===== src/rtl/fpdiv16_iter.sv =====
// Iterative binary16 divider (Quotient = A / B): radix-2 restoring divide, one quotient bit per cycle.
// Latency 14 cycles from the start-capture edge (2 for special operands); one operation in flight.
// Build option FPDIV_RNE_EN: defined -> round to nearest even, undefined -> truncate toward zero.
module fpdiv16_iter #(
  parameter int WIDTH = 16,
  parameter int QBITS = 12
) (
  input  logic             clk,
  input  logic             rst_n,
  input  logic             start,
  input  logic [WIDTH-1:0] A,
  input  logic [WIDTH-1:0] B,
  output logic             busy,
  output logic             valid_out,
  output logic [WIDTH-1:0] Quotient,
  output logic             overflow,
  output logic             underflow,
  output logic             div_by_zero
);

  typedef enum logic [1:0] {S_IDLE, S_PREP, S_DIV, S_ROUND} state_t;

  state_t                  state_q;
  logic [WIDTH-1:0]        a_q, b_q;
  logic                    sign_q;
  logic signed [6:0]       exp_q;
  logic [11:0]             rem_q;
  logic [10:0]             mb_q;
  logic [QBITS-1:0]        quo_q;
  logic [3:0]              cnt_q;
  logic                    special_q, spec_dz_q;
  logic [WIDTH-1:0]        spec_res_q;
  logic                    busy_q, valid_q, ovf_q, unf_q, dz_q;
  logic [WIDTH-1:0]        quot_q;

  // Operand decode, biased exponent difference and special-case selection for PREP
  logic              sign_d, a_zero, b_zero, a_inf, b_inf, a_nan, b_nan, a_lt_b;
  logic [10:0]       ma, mb;
  logic signed [6:0] exp_raw;
  logic              special_d, spec_dz_d;
  logic [WIDTH-1:0]  spec_res_d;
  always_comb begin
    sign_d     = a_q[15] ^ b_q[15];
    a_zero     = (a_q[14:10] == 5'd0);
    b_zero     = (b_q[14:10] == 5'd0);
    a_inf      = (a_q[14:10] == 5'd31) && (a_q[9:0] == 10'd0);
    b_inf      = (b_q[14:10] == 5'd31) && (b_q[9:0] == 10'd0);
    a_nan      = (a_q[14:10] == 5'd31) && (a_q[9:0] != 10'd0);
    b_nan      = (b_q[14:10] == 5'd31) && (b_q[9:0] != 10'd0);
    ma         = {1'b1, a_q[9:0]};
    mb         = {1'b1, b_q[9:0]};
    a_lt_b     = (ma < mb);
    exp_raw    = $signed({2'b00, a_q[14:10]}) - $signed({2'b00, b_q[14:10]}) + 7'sd15;
    special_d  = 1'b1;
    spec_dz_d  = 1'b0;
    spec_res_d = 16'h7E00;
    if (a_nan || b_nan || (a_zero && b_zero) || (a_inf && b_inf)) begin
      spec_res_d = 16'h7E00;
    end else if (a_inf) begin
      spec_res_d = {sign_d, 15'h7C00};
    end else if (b_inf || a_zero) begin
      spec_res_d = {sign_d, 15'h0000};
    end else if (b_zero) begin
      spec_res_d = {sign_d, 15'h7C00};
      spec_dz_d  = 1'b1;
    end else begin
      special_d  = 1'b0;
    end
  end

  // One restoring-division step: subtract divisor when it fits, then shift remainder
  logic        q_bit;
  logic [11:0] rem_sub, rem_d;
  always_comb begin
    q_bit   = (rem_q >= {1'b0, mb_q});
    rem_sub = q_bit ? (rem_q - {1'b0, mb_q}) : rem_q;
    rem_d   = rem_sub << 1;
  end

  // Rounding of the 11-bit significand, carry renormalisation and range classification
  logic              rnd_up;
  logic [11:0]       sig_r;
  logic [9:0]        frac_r;
  logic signed [6:0] exp_r;
  always_comb begin
`ifdef FPDIV_RNE_EN
    rnd_up = quo_q[0] & ((|rem_q) | quo_q[1]);
`else
    rnd_up = 1'b0;
`endif
    sig_r  = {1'b0, quo_q[QBITS-1:1]} + {11'd0, rnd_up};
    frac_r = sig_r[11] ? sig_r[10:1] : sig_r[9:0];
    exp_r  = exp_q + (sig_r[11] ? 7'sd1 : 7'sd0);
  end

  // Control FSM with datapath state and registered outputs
  always_ff @(posedge clk or negedge rst_n) begin
    if (!rst_n) begin
      state_q    <= S_IDLE;
      a_q        <= '0;
      b_q        <= '0;
      sign_q     <= 1'b0;
      exp_q      <= '0;
      rem_q      <= '0;
      mb_q       <= '0;
      quo_q      <= '0;
      cnt_q      <= '0;
      special_q  <= 1'b0;
      spec_dz_q  <= 1'b0;
      spec_res_q <= '0;
      busy_q     <= 1'b0;
      valid_q    <= 1'b0;
      quot_q     <= '0;
      ovf_q      <= 1'b0;
      unf_q      <= 1'b0;
      dz_q       <= 1'b0;
    end else begin
      valid_q <= 1'b0;
      case (state_q)
        S_IDLE: begin
          if (start) begin
            a_q     <= A;
            b_q     <= B;
            busy_q  <= 1'b1;
            state_q <= S_PREP;
          end
        end
        S_PREP: begin
          sign_q     <= sign_d;
          special_q  <= special_d;
          spec_res_q <= spec_res_d;
          spec_dz_q  <= spec_dz_d;
          mb_q       <= mb;
          // Pre-scale the dividend so the quotient lands in [1,2)
          rem_q      <= a_lt_b ? {ma, 1'b0} : {1'b0, ma};
          exp_q      <= a_lt_b ? (exp_raw - 7'sd1) : exp_raw;
          quo_q      <= '0;
          cnt_q      <= '0;
          state_q    <= special_d ? S_ROUND : S_DIV;
        end
        S_DIV: begin
          rem_q <= rem_d;
          quo_q <= {quo_q[QBITS-2:0], q_bit};
          cnt_q <= cnt_q + 4'd1;
          if (cnt_q == 4'(QBITS - 1)) state_q <= S_ROUND;
        end
        S_ROUND: begin
          valid_q <= 1'b1;
          busy_q  <= 1'b0;
          ovf_q   <= 1'b0;
          unf_q   <= 1'b0;
          dz_q    <= 1'b0;
          if (special_q) begin
            quot_q <= spec_res_q;
            dz_q   <= spec_dz_q;
          end else if (exp_r >= 7'sd31) begin
            quot_q <= {sign_q, 15'h7C00};
            ovf_q  <= 1'b1;
          end else if (exp_r <= 7'sd0) begin
            quot_q <= {sign_q, 15'h0000};
            unf_q  <= 1'b1;
          end else begin
            quot_q <= {sign_q, exp_r[4:0], frac_r};
          end
          state_q <= S_IDLE;
        end
        default: state_q <= S_IDLE;
      endcase
    end
  end

  assign busy        = busy_q;
  assign valid_out   = valid_q;
  assign Quotient    = quot_q;
  assign overflow    = ovf_q;
  assign underflow   = unf_q;
  assign div_by_zero = dz_q;

endmodule


===== config.mk =====
export PLATFORM = asap7
export DESIGN_NAME = fpdiv16_iter
export DESIGN_NICKNAME = d
export VERILOG_FILES = /design/src/rtl/fpdiv16_iter.sv
export SDC_FILE = /design/constraint.sdc
export NUM_CORES = 1
export LEC_CHECK = 0
export BUFFER_PORTS_ARGS = -buffer_cell BUFx2_ASAP7_75t_R
export CAP_MARGIN = 20
export CORE_MARGIN = 1.5
export CORE_UTILIZATION = 35
export CORNER = BC
export CTS_CLUSTER_DIAMETER = 5
export DETAILED_ROUTE_END_ITERATION = 8
export PLACE_DENSITY = 0.52
export RECOVER_POWER = 50
export SETUP_SLACK_MARGIN = 10.0
export SLEW_MARGIN = 20
export SYNTH_ARGS = -nofsm -noshare
export SYNTH_HDL_FRONTEND = slang
export SYNTH_SLANG_ARGS = --single-unit

===== constraint.sdc =====
# times in ps, capacitances in fF
create_clock -name clk -period 280 [get_ports clk]
set_input_delay 14 -clock clk [delete_from_list [all_inputs] [get_ports clk]]
set_output_delay 14 -clock clk [all_outputs]
set_load 5 [all_outputs]

Yosys cells after proc, flatten, opt, wreduce, memory -nomap -nowiden
Cells that the tools add are included.

Flip-flop bits (word level): 119. Input port bits: 35. Output and inout port bits: 21. Logic and storage cells: 91.

$add $sub $neg: 5. $lt $le $gt $ge: 4. Equal/unequal tests: 8. Mux-type cells: 33. Bitwise operators: 1. Reduce and logical (&&, ||, !) cells: 22.

Operators by type and width (number): 2-to-1 mux 16 bit (5); 2-to-1 mux 15 bit (2); case mux 12 bit (2 select lines) (1); case mux 11 bit (2 select lines) (1); logical NOT 10 bit (2); nonzero test 10 bit (2); 2-to-1 mux 1 bit (16); >= comparator 12 x 11 -> 1 bit (1); 2-to-1 mux 12 bit (1); < comparator 11 bit (1); 2-to-1 mux 11 bit (1); subtractor 11 bit (1); == test 5 bit (second input constant) (2); logical NOT 5 bit (2); case mux 2 bit (4 select lines) (1); case mux 4 bit (2 select lines) (1); adder 6 x 5 -> 7 bit (second input constant) (1); >= comparator 7 x 6 -> 1 bit (second input constant) (1); less-or-equal comparator 7 x 1 -> 1 bit (second input constant) (1); 2-to-1 mux 7 bit (1); subtractor 7 x 2 -> 7 bit (second input constant) (1); logical AND 1 bit (6); AND reduction 2 bit (3); subtractor 5 x 5 -> 6 bit (1); 11 further kinds (18).

Logic depth before layout (Yosys ltp)
Gate-level depths: netlist of run 1.

Depth after elaboration: 8. Depth in mapped cells: 11. Gate-level depth less buffers: 10.

Least setup slack after synthesis of run 1
OpenSTA, ideal clock, no wires.

Kind: register -> register. Start point: reg b_q[10]. End point: reg exp_q[5]. Setup time: 14.7 ps. Arrival time: 251.5 ps. Data required time: 265.3 ps. Setup slack: 13.8 ps. Cell stages (with the launch flop): 11. Path buffers: 0. Clock period less this slack: 266.2 ps. Cell sequence: DFFASRHQNx1 > INVx1 > AND2x2 > FAx1 > XNOR2x2 > XNOR2x2 > AND3x1 > AO21x1 > XOR2x2 > XNOR2x1 > OA21x2.

Cells in the longest elaborated chain, start to end: 4.

Ends and longest elaborated chain: start, declared (RTL line 24) `logic [WIDTH-1:0] a_q, b_q;`; start signal, assigned (RTL line 101) `b_q <= '0;`; start signal, assigned (RTL line 123) `b_q <= B;`; subtractor 5 x 5 -> 6 bit * (RTL line 53) `exp_raw = $signed({2'b00, a_q[14:10]}) - $signed({2'b00, b_q[14:10]}) + 7'sd15;`; adder 6 x 5 -> 7 bit * (RTL line 53); subtractor 7 x 2 -> 7 bit (RTL line 136) `exp_q <= a_lt_b ? (exp_raw - 7'sd1) : exp_raw;`; 2-to-1 mux 7 bit * (RTL line 136); end signal, assigned (RTL line 136); end, declared (RTL line 26) `logic signed [6:0] exp_q;`.

Mark *: on every way between the ends. The rest lies on a longest branch, timed or not. A chain may end at the register's enable or synchronous reset.

Worst setup path in the final report of run 1
Same ends and word-level chain as after synthesis.

==> impl_metrics.json, run 1 <==
{
  "grtUsageTotal_pct": 6.22,
  "cts_htree_levels": 3,
  "chipHeight_um": 19.4,
  "globalRouteOverflowTotal": 0,
  "grt_pass1_vias": 6515,
  "wl_per_cell_um": 1.83,
  "grt_max_degree": 64,
  "portBuffers": 55,
  "core_area_um2": 265,
  "final_cells": 1047,
  "drive_above_1_share_pct": 40.6,
  "finalMaxSlewViolations": 0,
  "drc": 0,
  "ir_worst_vdd_uv": 9720,
  "drt-m2-wl_um": 816,
  "postSynth.asyncResetShare_pct": 100,
  "finalWorstSetupSlack_ps": 16.0,
  "cts_tree": "done",
  "synth_area_leaders": "DFFASRHQNx1 43%, AO21x1 6.8%, XNOR2x2 4.3%",
  "grt_pass1_wl_mm": 3.16,
  "dieArea_um2": 376,
  "cts.sinks": 106,
  "ys_seq_area_share_pct": 42.8,
  "num_rows": 60,
  "vias_per_cell": 6.50,
  "status": "finished, final reports clean",
  "synth_top_cell_by_area": "DFFASRHQNx1",
  "cp.arrival_ps": 304,
  "cts_buffers": 9,
  "clock_latency_ps": 53,
  "max_cap_violations": 0,
  "seq_area_um2": 40.2,
  "pin_count": 56,
  "maxSlewHeadroom_pct": 61.0,
  "syn_to_final_growth_pct": 23.9,
  "rsz0062_at_grt": "true",
  "m3_length_um": 964,
  "vias": 6809,
  "critPathLaunchType": "flop",
  "setup_violations": 0,
  "final_nets": 959,
  "yosysTopAreaCellShare_pct": 42.8,
  "clock.fmax_mhz": 3790,
  "final_antenna_net_count": 0,
  "path_clk_slew_ps": 29,
  "cts_root_buffer": "BUFx4",
  "avgSynthCellArea_um2": 0.145,
  "min_period_ps": 264,
  "hpwlAfterDp_mm": 1.39,
  "wirelength_mm": 1.91,
  "cp-end-kind": "flop",
  "ys_types": 48,
  "min_period_over_period_pct": 94.3,
  "cts_buffer_depth": 2,
  "synthFlopType": "DFFASRHQNx1",
  "first_pass_iters": 4,
  "worstPathMaxFanout": 4,
  "first_iter_violations": 124,
  "worstMarginPinSlew_ps": 125,
  "die_x_um": 19.4,
  "ys_warn_count": 1,
  "power_density_mw_per_mm2": 41200,
  "ys_top_cells_by_count": "106 x DFFASRHQNx1, 73 x AO21x1, 67 x INVx1",
  "initial_core_util_pct": 35.5,
  "yosysMostFrequentCell": "DFFASRHQNx1",
  "synth-seq-cells": 106,
  "routabilityCongestion": 0.528,
  "hold_viol": 0,
  "nFillCells": 1353,
  "synth_cells": 648,
  "path_class": "flop to flop",
  "required_ps": 320,
  "min_path_type": "input pin to asynchronous set/reset pin",
  "syn_area_um2": 94.0,
  "place_ws_ps": 9.89,
  "tns_ps": 0,
  "m4_length_um": 89,
  "multi_input_area_um2": 47.5,
  "power_leakage_nw": 59.0,
  "fin_skew_ps": 5.25,
  "antenna_cells": 0,
  "placedCellCount": 929
}
-- placed cells by master (no fill, tap or decap), types with 7 or more instances in the layout --
cell type    instances
AND2x2              34
AND3x1              17
AND4x1              10
AO21x1              73
AOI21x1             19
AOI22x1             11
BUFx2              160
BUFx3               36
BUFx4                9
DFFASRHQNx1        106
INVx1               67
MAJx2                8
NAND2x1             21
NOR2x1              40
OA211x2             23
OA21x2              28
OAI21x1             22
OR2x2               14
OR3x1               24
TIEHIx1            106
XNOR2x1              7
XNOR2x2             25
XOR2x2               9
-- sequential cells by signal, indices dropped and copies added, names as in the netlist, 2 cells and up --
name and cells:
state_q 2, mb_q 11, Quotient 16, b_q 16
spec_res_q 3, rem_q 12, a_q 16, exp_q 7
cnt_q 4, quo_q 11
-- cell families (layout without fill, tap and decap cells) --
family / count (synthesis) / after routing / share of synthesized area, %
AO/OA/AOI/OAI: 203 / 203 / 24.2
AND/OR/NAND/NOR: 177 / 177 / 17.5
buffers and inverters: 110 / 284 / 6.81
flip-flops: 106 / 106 / 42.8
XOR/XNOR: 41 / 41 / 7.11
adder cells (fa/ha/maj): 10 / 10 / 1.55
other: 1 / 106 / 0.0465
-- layout make-up --
cell class,count,area share (%)
clock inverter,7,1.35
tap,120,3.01
timing repair buffer,197,12.8
inverter,71,2.72
tie,106,3.98
multi-input combinational,431,40.8
clock buffer,9,0.789
sequential,106,34.5
-- power breakdown --
group | internal [mW] | total, mW | leakage, nW | switching [mW]
sequential | 0.953 | 1.25 | 12.2 | 0.293
combinational | 1.74 | 3.22 | 45.4 | 1.48
clock | 0.104 | 0.336 | 1.37 | 0.232
-- timing repair --
| item | CTS | global route |
|---|---|---|
| gates resized for setup | 1 | 0 |
| hold buffers | 100 | 0 |
| hold endpoints to repair | 69 | 0 |
| setup endpoints to repair | 7 | 9 |
| pin swaps | 0 | 0 |
| setup buffers | 0 | 2 |
-- routing by layer --
metal | global-route usage (%) | part of all wire (%)
M2 | 14.8 | 43
M3 | 12.7 | 50
M6 | 0 | 0
M4 | 1.14 | 4.7
M7 | 0 | 0
M5 | 1.57 | 2.1
-- through the flow --
| step | utilization, % | total power, mW | cell area, µm² | hold slack, ps |
|---|---|---|---|---|
| floorplan | - | 4.00 | 98.6 | -2.90 |
| global route | 43.9 | 5.00 | 116 | 2.62 |
| detailed placement | 40.2 | 4.36 | 106 | 28.9 |
| global placement | 40.2 | 4.33 | 106 | 28.7 |
| CTS | 43.9 | 4.82 | 116 | 3.81 |
| finish | 43.9 | 4.80 | 116 | 0.586 |
-- final timing paths --
path                                       startpoint                 endpoint  slack (ps)  cells after the start
worst min-delay path                            rst_n  Quotient[5]$_DFFE_PN0P_         0.6                      3
worst min register to register  quo_q[10]$_DFFE_PN0P_    quo_q[10]$_DFFE_PN0P_          39                      1
worst max-delay path              b_q[10]$_DFFE_PN0P_     exp_q[5]$_DFFE_PN0P_          16                     10
min in group clk                                 B[4]       b_q[4]$_DFFE_PN0P_           6                      5
worst max register to register    b_q[10]$_DFFE_PN0P_     exp_q[5]$_DFFE_PN0P_          16                     10
max in group asynchronous                       rst_n       b_q[3]$_DFFE_PN0P_         176                      4
-- critical path, stage by stage, from the launching register on --
cell	delay, ps
DFFASRHQNx1	46
INVx1	15
AND2x2	20
FAx1	23
XNOR2x2	30
XNOR2x2	23
AND3x1	20
AO21x1	16
XOR2x2	26
XNOR2x1	16
OA21x2	16
(Power assumes the default switching activity.)
==> inputs of run 2 (changes only) <==
--- a/config.mk
+++ b/config.mk
@@ -13,7 +13,6 @@
 export CTS_CLUSTER_DIAMETER = 5
 export DETAILED_ROUTE_END_ITERATION = 8
 export PLACE_DENSITY = 0.52
-export RECOVER_POWER = 50
 export SETUP_SLACK_MARGIN = 10.0
 export SLEW_MARGIN = 20
 export SYNTH_ARGS = -nofsm -noshare
==> impl_metrics.json, run 2 (same netlist as run 1, synthesis figures left out) <==
{
  "finalMaxSlewViolations": 0,
  "worstPathMaxFanout": 4,
  "routabilityCongestion": 0.528,
  "initial_core_util_pct": 35.5,
  "place_ws_ps": 9.89,
  "grtUsageTotal_pct": 6.22,
  "grt_max_degree": 64,
  "placedCellCount": 929,
  "pin_count": 56,
  "placed_area_um2": 106,
  "chipHeight_um": 19.4,
  "final_cell_mix": "155 x BUFx2, 106 x DFFASRHQNx1, 106 x TIEHIx1",
  "final_nets": 959,
  "seq_area_um2": 40.2,
  "min_period_ps": 264,
  "multi_input_area_um2": 47.5,
  "worstMarginPinSlew_ps": 124,
  "min_path_type": "input pin to asynchronous set/reset pin",
  "nFillCells": 1351,
  "final_cells": 1047,
  "vias_per_cell": 6.50,
  "status": "finished, final reports clean",
  "drc": 0,
  "max_cap_violations": 0,
  "rsz0062_at_grt": "true",
  "finalWorstSetupSlack_ps": 15.9,
  "critPathLaunchType": "flop",
  "cts_root_buffer": "BUFx4",
  "clock.fmax_mhz": 3790,
  "tns_ps": 0,
  "path_clk_slew_ps": 29,
  "grt_pass1_vias": 6515,
  "required_ps": 320,
  "cts_tree": "done",
  "min_period_over_period_pct": 94.3,
  "clock_latency_ps": 53,
  "reg2reg_slack_ps": 16,
  "die_x_um": 19.4,
  "first_iter_violations": 135,
  "cp.arrival_ps": 304,
  "hold_viol": 0,
  "cts.sinks": 106,
  "dieArea_um2": 376,
  "grt_pass1_wl_mm": 3.16,
  "final_antenna_net_count": 0,
  "ir_worst_vdd_uv": 9710,
  "first_pass_iters": 4,
  "cts_buffer_depth": 2,
  "path_class": "flop to flop",
  "cts_htree_levels": 3,
  "syn_to_final_growth_pct": 24.0,
  "cts_buffers": 9,
  "hpwlAfterDp_mm": 1.39,
  "core_area_um2": 265,
  "whs_ps": 1.73,
  "wirelength_mm": 1.91,
  "power_leakage_nw": 59.2,
  "num_rows": 60,
  "power_density_mw_per_mm2": 41200,
  "cp-end-kind": "flop",
  "layout_commonest_cell": "BUFx2",
  "antenna_cells": 0,
  "maxSlewHeadroom_pct": 61.2,
  "portBuffers": 55,
  "vias": 6805,
  "globalRouteOverflowTotal": 0,
  "fin_skew_ps": 5.25,
  "drive_above_1_share_pct": 40.6,
  "postLayoutCellArea_um2": 117,
  "wl_per_cell_um": 1.83,
  "setup_violations": 0
}
run 2: layer usage:
layer / vias to the layer above / global-route usage [%] / wire, µm
M1: 2638 / - / -
M4: 40 / 1.14 / 86
M7: - / 0 / 0
M3: 224 / 12.7 / 962
M2: 3898 / 14.8 / 821
M6: 2 / 0 / 0
M5: 3 / 1.57 / 41
run 2: final cells by class:
| type | count | share of cell area [%] |
|---|---|---|
| timing repair buffer | 197 | 12.9 |
| clock inverter | 7 | 1.35 |
| tie | 106 | 3.98 |
| multi-input combinational | 431 | 40.8 |
| clock buffer | 9 | 0.788 |
| tap | 120 | 3.00 |
| inverter | 71 | 2.71 |
| sequential | 106 | 34.5 |
run 2: final timing paths:
| check | endpoint | cells past startpoint | startpoint |
|---|---|---|---|
| min in group clk | b_q[4]$_DFFE_PN0P_ | 5 | B[4] |
| worst min-delay path | Quotient[5]$_DFFE_PN0P_ | 3 | rst_n |
| worst min register to register | Quotient[3]$_DFFE_PN0P_ | 1 | Quotient[3]$_DFFE_PN0P_ |
| max in group asynchronous | a_q[12]$_DFFE_PN0P_ | 4 | rst_n |
| worst max-delay path | exp_q[5]$_DFFE_PN0P_ | 10 | b_q[10]$_DFFE_PN0P_ |
| worst max register to register | exp_q[5]$_DFFE_PN0P_ | 10 | b_q[10]$_DFFE_PN0P_ |
run 2: critical path: stages, from the launching register on:
cell	delay, ps
DFFASRHQNx1	46
INVx1	15
AND2x2	20
FAx1	23
XNOR2x2	30
XNOR2x2	23
AND3x1	20
AO21x1	16
XOR2x2	26
XNOR2x1	16
OA21x2	16
run 2: power by group:
part	switching, mW	total [mW]	internal (mW)
sequential	0.293	1.25	0.953
combinational	1.48	3.22	1.74
clock	0.233	0.337	0.104
total	2.01	4.81	2.80
run 2: per-stage QoR:
stage	power (mW)	utilization [%]
final	4.81	44.0
after global routing	5.00	44.0
after CTS	4.82	43.9
after detailed placement	4.36	40.2
after global placement	4.33	40.2
after floorplan	4.00	-
run 2: repair_timing:
| item | CTS | global route |
|---|---|---|
| setup endpoints to repair | 7 | 9 |
| endpoints found under the hold margin | 69 | 0 |
| gates resized for setup | 1 | 0 |
| cloned | 0 | 0 |
| setup buffers | 0 | 2 |
| hold buffers | 100 | 0 |
==> inputs of run 3 (changes only) <==
--- a/config.mk
+++ b/config.mk
@@ -7,7 +7,7 @@
 export LEC_CHECK = 0
 export BUFFER_PORTS_ARGS = -buffer_cell BUFx2_ASAP7_75t_R
 export CAP_MARGIN = 20
-export CORE_MARGIN = 1.5
+export CORE_MARGIN = 1.2
 export CORE_UTILIZATION = 35
 export CORNER = BC
 export CTS_CLUSTER_DIAMETER = 5
==> impl_metrics.json, run 3 (same netlist as run 1, synthesis figures left out) <==
{
  "num_rows": 60,
  "globalRouteOverflowTotal": 0,
  "power_density_mw_per_mm2": 41400,
  "min_period_ps": 262,
  "m3_length_um": 953,
  "portBuffers": 55,
  "final_cell_mix": "154 x BUFx2, 106 x DFFASRHQNx1, 106 x TIEHIx1",
  "clock_latency_ps": 53,
  "cts_buffer_depth": 2,
  "hold_path_depth": 5,
  "worstPathMaxFanout": 4,
  "cts_htree_levels": 3,
  "cts.sinks": 106,
  "final_nets": 962,
  "vias": 6768,
  "reg2reg_slack_ps": 18,
  "ir_worst_vdd_uv": 8970,
  "path_clk_slew_ps": 27,
  "multi_input_area_um2": 47.5,
  "hpwlAfterDp_mm": 1.33,
  "drive_above_1_share_pct": 40.9,
  "finalMaxSlewViolations": 0,
  "path_buf_inv": 1,
  "dieArea_um2": 353,
  "grtUsageTotal_pct": 6.74,
  "cp-end-kind": "flop",
  "drt-m2-wl_um": 788,
  "max_cap_violations": 0,
  "layout_commonest_cell": "BUFx2",
  "drc": 0,
  "vias_per_cell": 6.45,
  "required_ps": 320,
  "wirelength_mm": 1.89,
  "crit_chain": "INVx2 -> AND2x2 -> FAx1 -> XNOR2x2 -> XNOR2x2 -> AND3x1 -> AO21x1 -> XOR2x2 -> XNOR2x1 -> OA21x2",
  "critPathLaunchType": "flop",
  "initial_core_util_pct": 35.6,
  "ff2ff_path_depth": 10,
  "routabilityCongestion": 0.524,
  "wl_per_cell_um": 1.80,
  "grt_pass1_vias": 6606,
  "crit_top_cell": "XNOR2x2",
  "nFillCells": 1390,
  "final_antenna_net_count": 0,
  "first_pass_iters": 3,
  "maxSlewHeadroom_pct": 40.0,
  "hold_viol": 0,
  "cts_buffers": 9,
  "r2r-end": "exp_q[5]$_DFFE_PN0P_",
  "min_to": "b_q[15]$_DFFE_PN0P_",
  "hp-start": "B[15]",
  "highest_layer": "M5",
  "antenna_cells": 0,
  "seq_area_um2": 40.2,
  "power_leakage_nw": 59.6,
  "r2r-start": "b_q[10]$_DFFE_PN0P_",
  "fin_skew_ps": 4.87,
  "cp.arrival_ps": 302,
  "grt_max_degree": 107,
  "pin_count": 56,
  "cts_root_buffer": "BUFx4",
  "min_period_over_period_pct": 93.7,
  "power_mw": 4.84,
  "clock.fmax_mhz": 3810,
  "core_area_um2": 264,
  "max_stage_delay_ps": 49,
  "status": "finished, final reports clean",
  "setup_violations": 0,
  "m4_length_um": 115,
  "rsz0062_at_grt": "false",
  "grt_pass1_wl_mm": 3.13,
  "cp_slowest_cell": "DFFASRHQNx1",
  "worstMarginPinSlew_ps": 192,
  "crit_family": "XOR/XNOR gates",
  "chipHeight_um": 18.8,
  "tns_ps": 0,
  "path_class": "flop to flop",
  "min_path_type": "input pin to flop",
  "first_iter_violations": 129,
  "syn_to_final_growth_pct": 24.5,
  "cts_tree": "done",
  "die_x_um": 18.8
}
[run 3: cell count changes in the layout (fill, tap and decap cells not counted), sizes merged]
| cell | delta |
|---|---|
| BUF | +3 |
[run 3: what timing repair did]
action                                  CTS  global route
endpoints found under the setup margin    1             9
pin swaps                                 0             1
endpoints found under the hold margin    79             0
hold buffers                             99             0
setup buffers                             0             4
gates resized for setup                   1             1
[run 3: area by class of cell]
type	instances	share of cell area, %
clock inverters	7	1.42
inverters	71	2.72
clock buffers	9	0.785
repair buffers	200	13.2
multi-input cells	431	40.6
flip-flops and latches	106	34.3
tie cells	106	3.96
well taps	120	2.99
[run 3: worst reg2reg max path: stages, from the launching register on]
cell         delay (ps)
DFFASRHQNx1          49
INVx2                11
AND2x2               19
FAx1                 24
XNOR2x2              30
XNOR2x2              23
AND3x1               21
AO21x1               16
XOR2x2               26
XNOR2x1              16
OA21x2               16
[run 3: through the flow]
stage               setup slack, ps  instance area (µm²)  util [%]  cells  hold slack (ps)
finish                         17.6                  117      44.3   1050             5.94
global route                   10.4                  117      44.3   1050             2.58
CTS                            15.2                  117      44.2   1046             3.06
detailed placement             11.7                  107      40.4    931             28.9
global placement               13.4                  107      40.4    931             28.8
floorplan                      13.8                 98.6         -    753            -2.90
[run 3: where the power goes]
| part | switching (mW) | internal (mW) |
|---|---|---|
| combinational | 1.49 | 1.76 |
| clock | 0.240 | 0.107 |
| sequential | 0.294 | 0.954 |
[run 3: per-layer routing]
metal / vias up / track usage [%]
M3: 235 / 14.1
M2: 3855 / 15.7
M4: 35 / 1.55
M7: - / 0
M1: 2643 / -
M6: 0 / 0
M5: 0 / 1.41
[run 3: how the worst max path moves through the flow]
| stage | start | to | slack, ps | cells after the start |
|---|---|---|---|---|
| floorplan | b_q[10]$_DFFE_PN0P_ | exp_q[5]$_DFFE_PN0P_ | 14 | 10 |
| detailed placement | mb_q[1]$_DFFE_PN0P_ | rem_q[7]$_DFFE_PN0P_ | 12 | 9 |
| global placement | mb_q[1]$_DFFE_PN0P_ | rem_q[7]$_DFFE_PN0P_ | 13 | 9 |
| global route | mb_q[1]$_DFFE_PN0P_ | rem_q[7]$_DFFE_PN0P_ | 10 | 9 |
| CTS | b_q[3]$_DFFE_PN0P_ | rem_q[4]$_DFFE_PN0P_ | 15 | 9 |
| finish | b_q[10]$_DFFE_PN0P_ | exp_q[5]$_DFFE_PN0P_ | 18 | 10 |
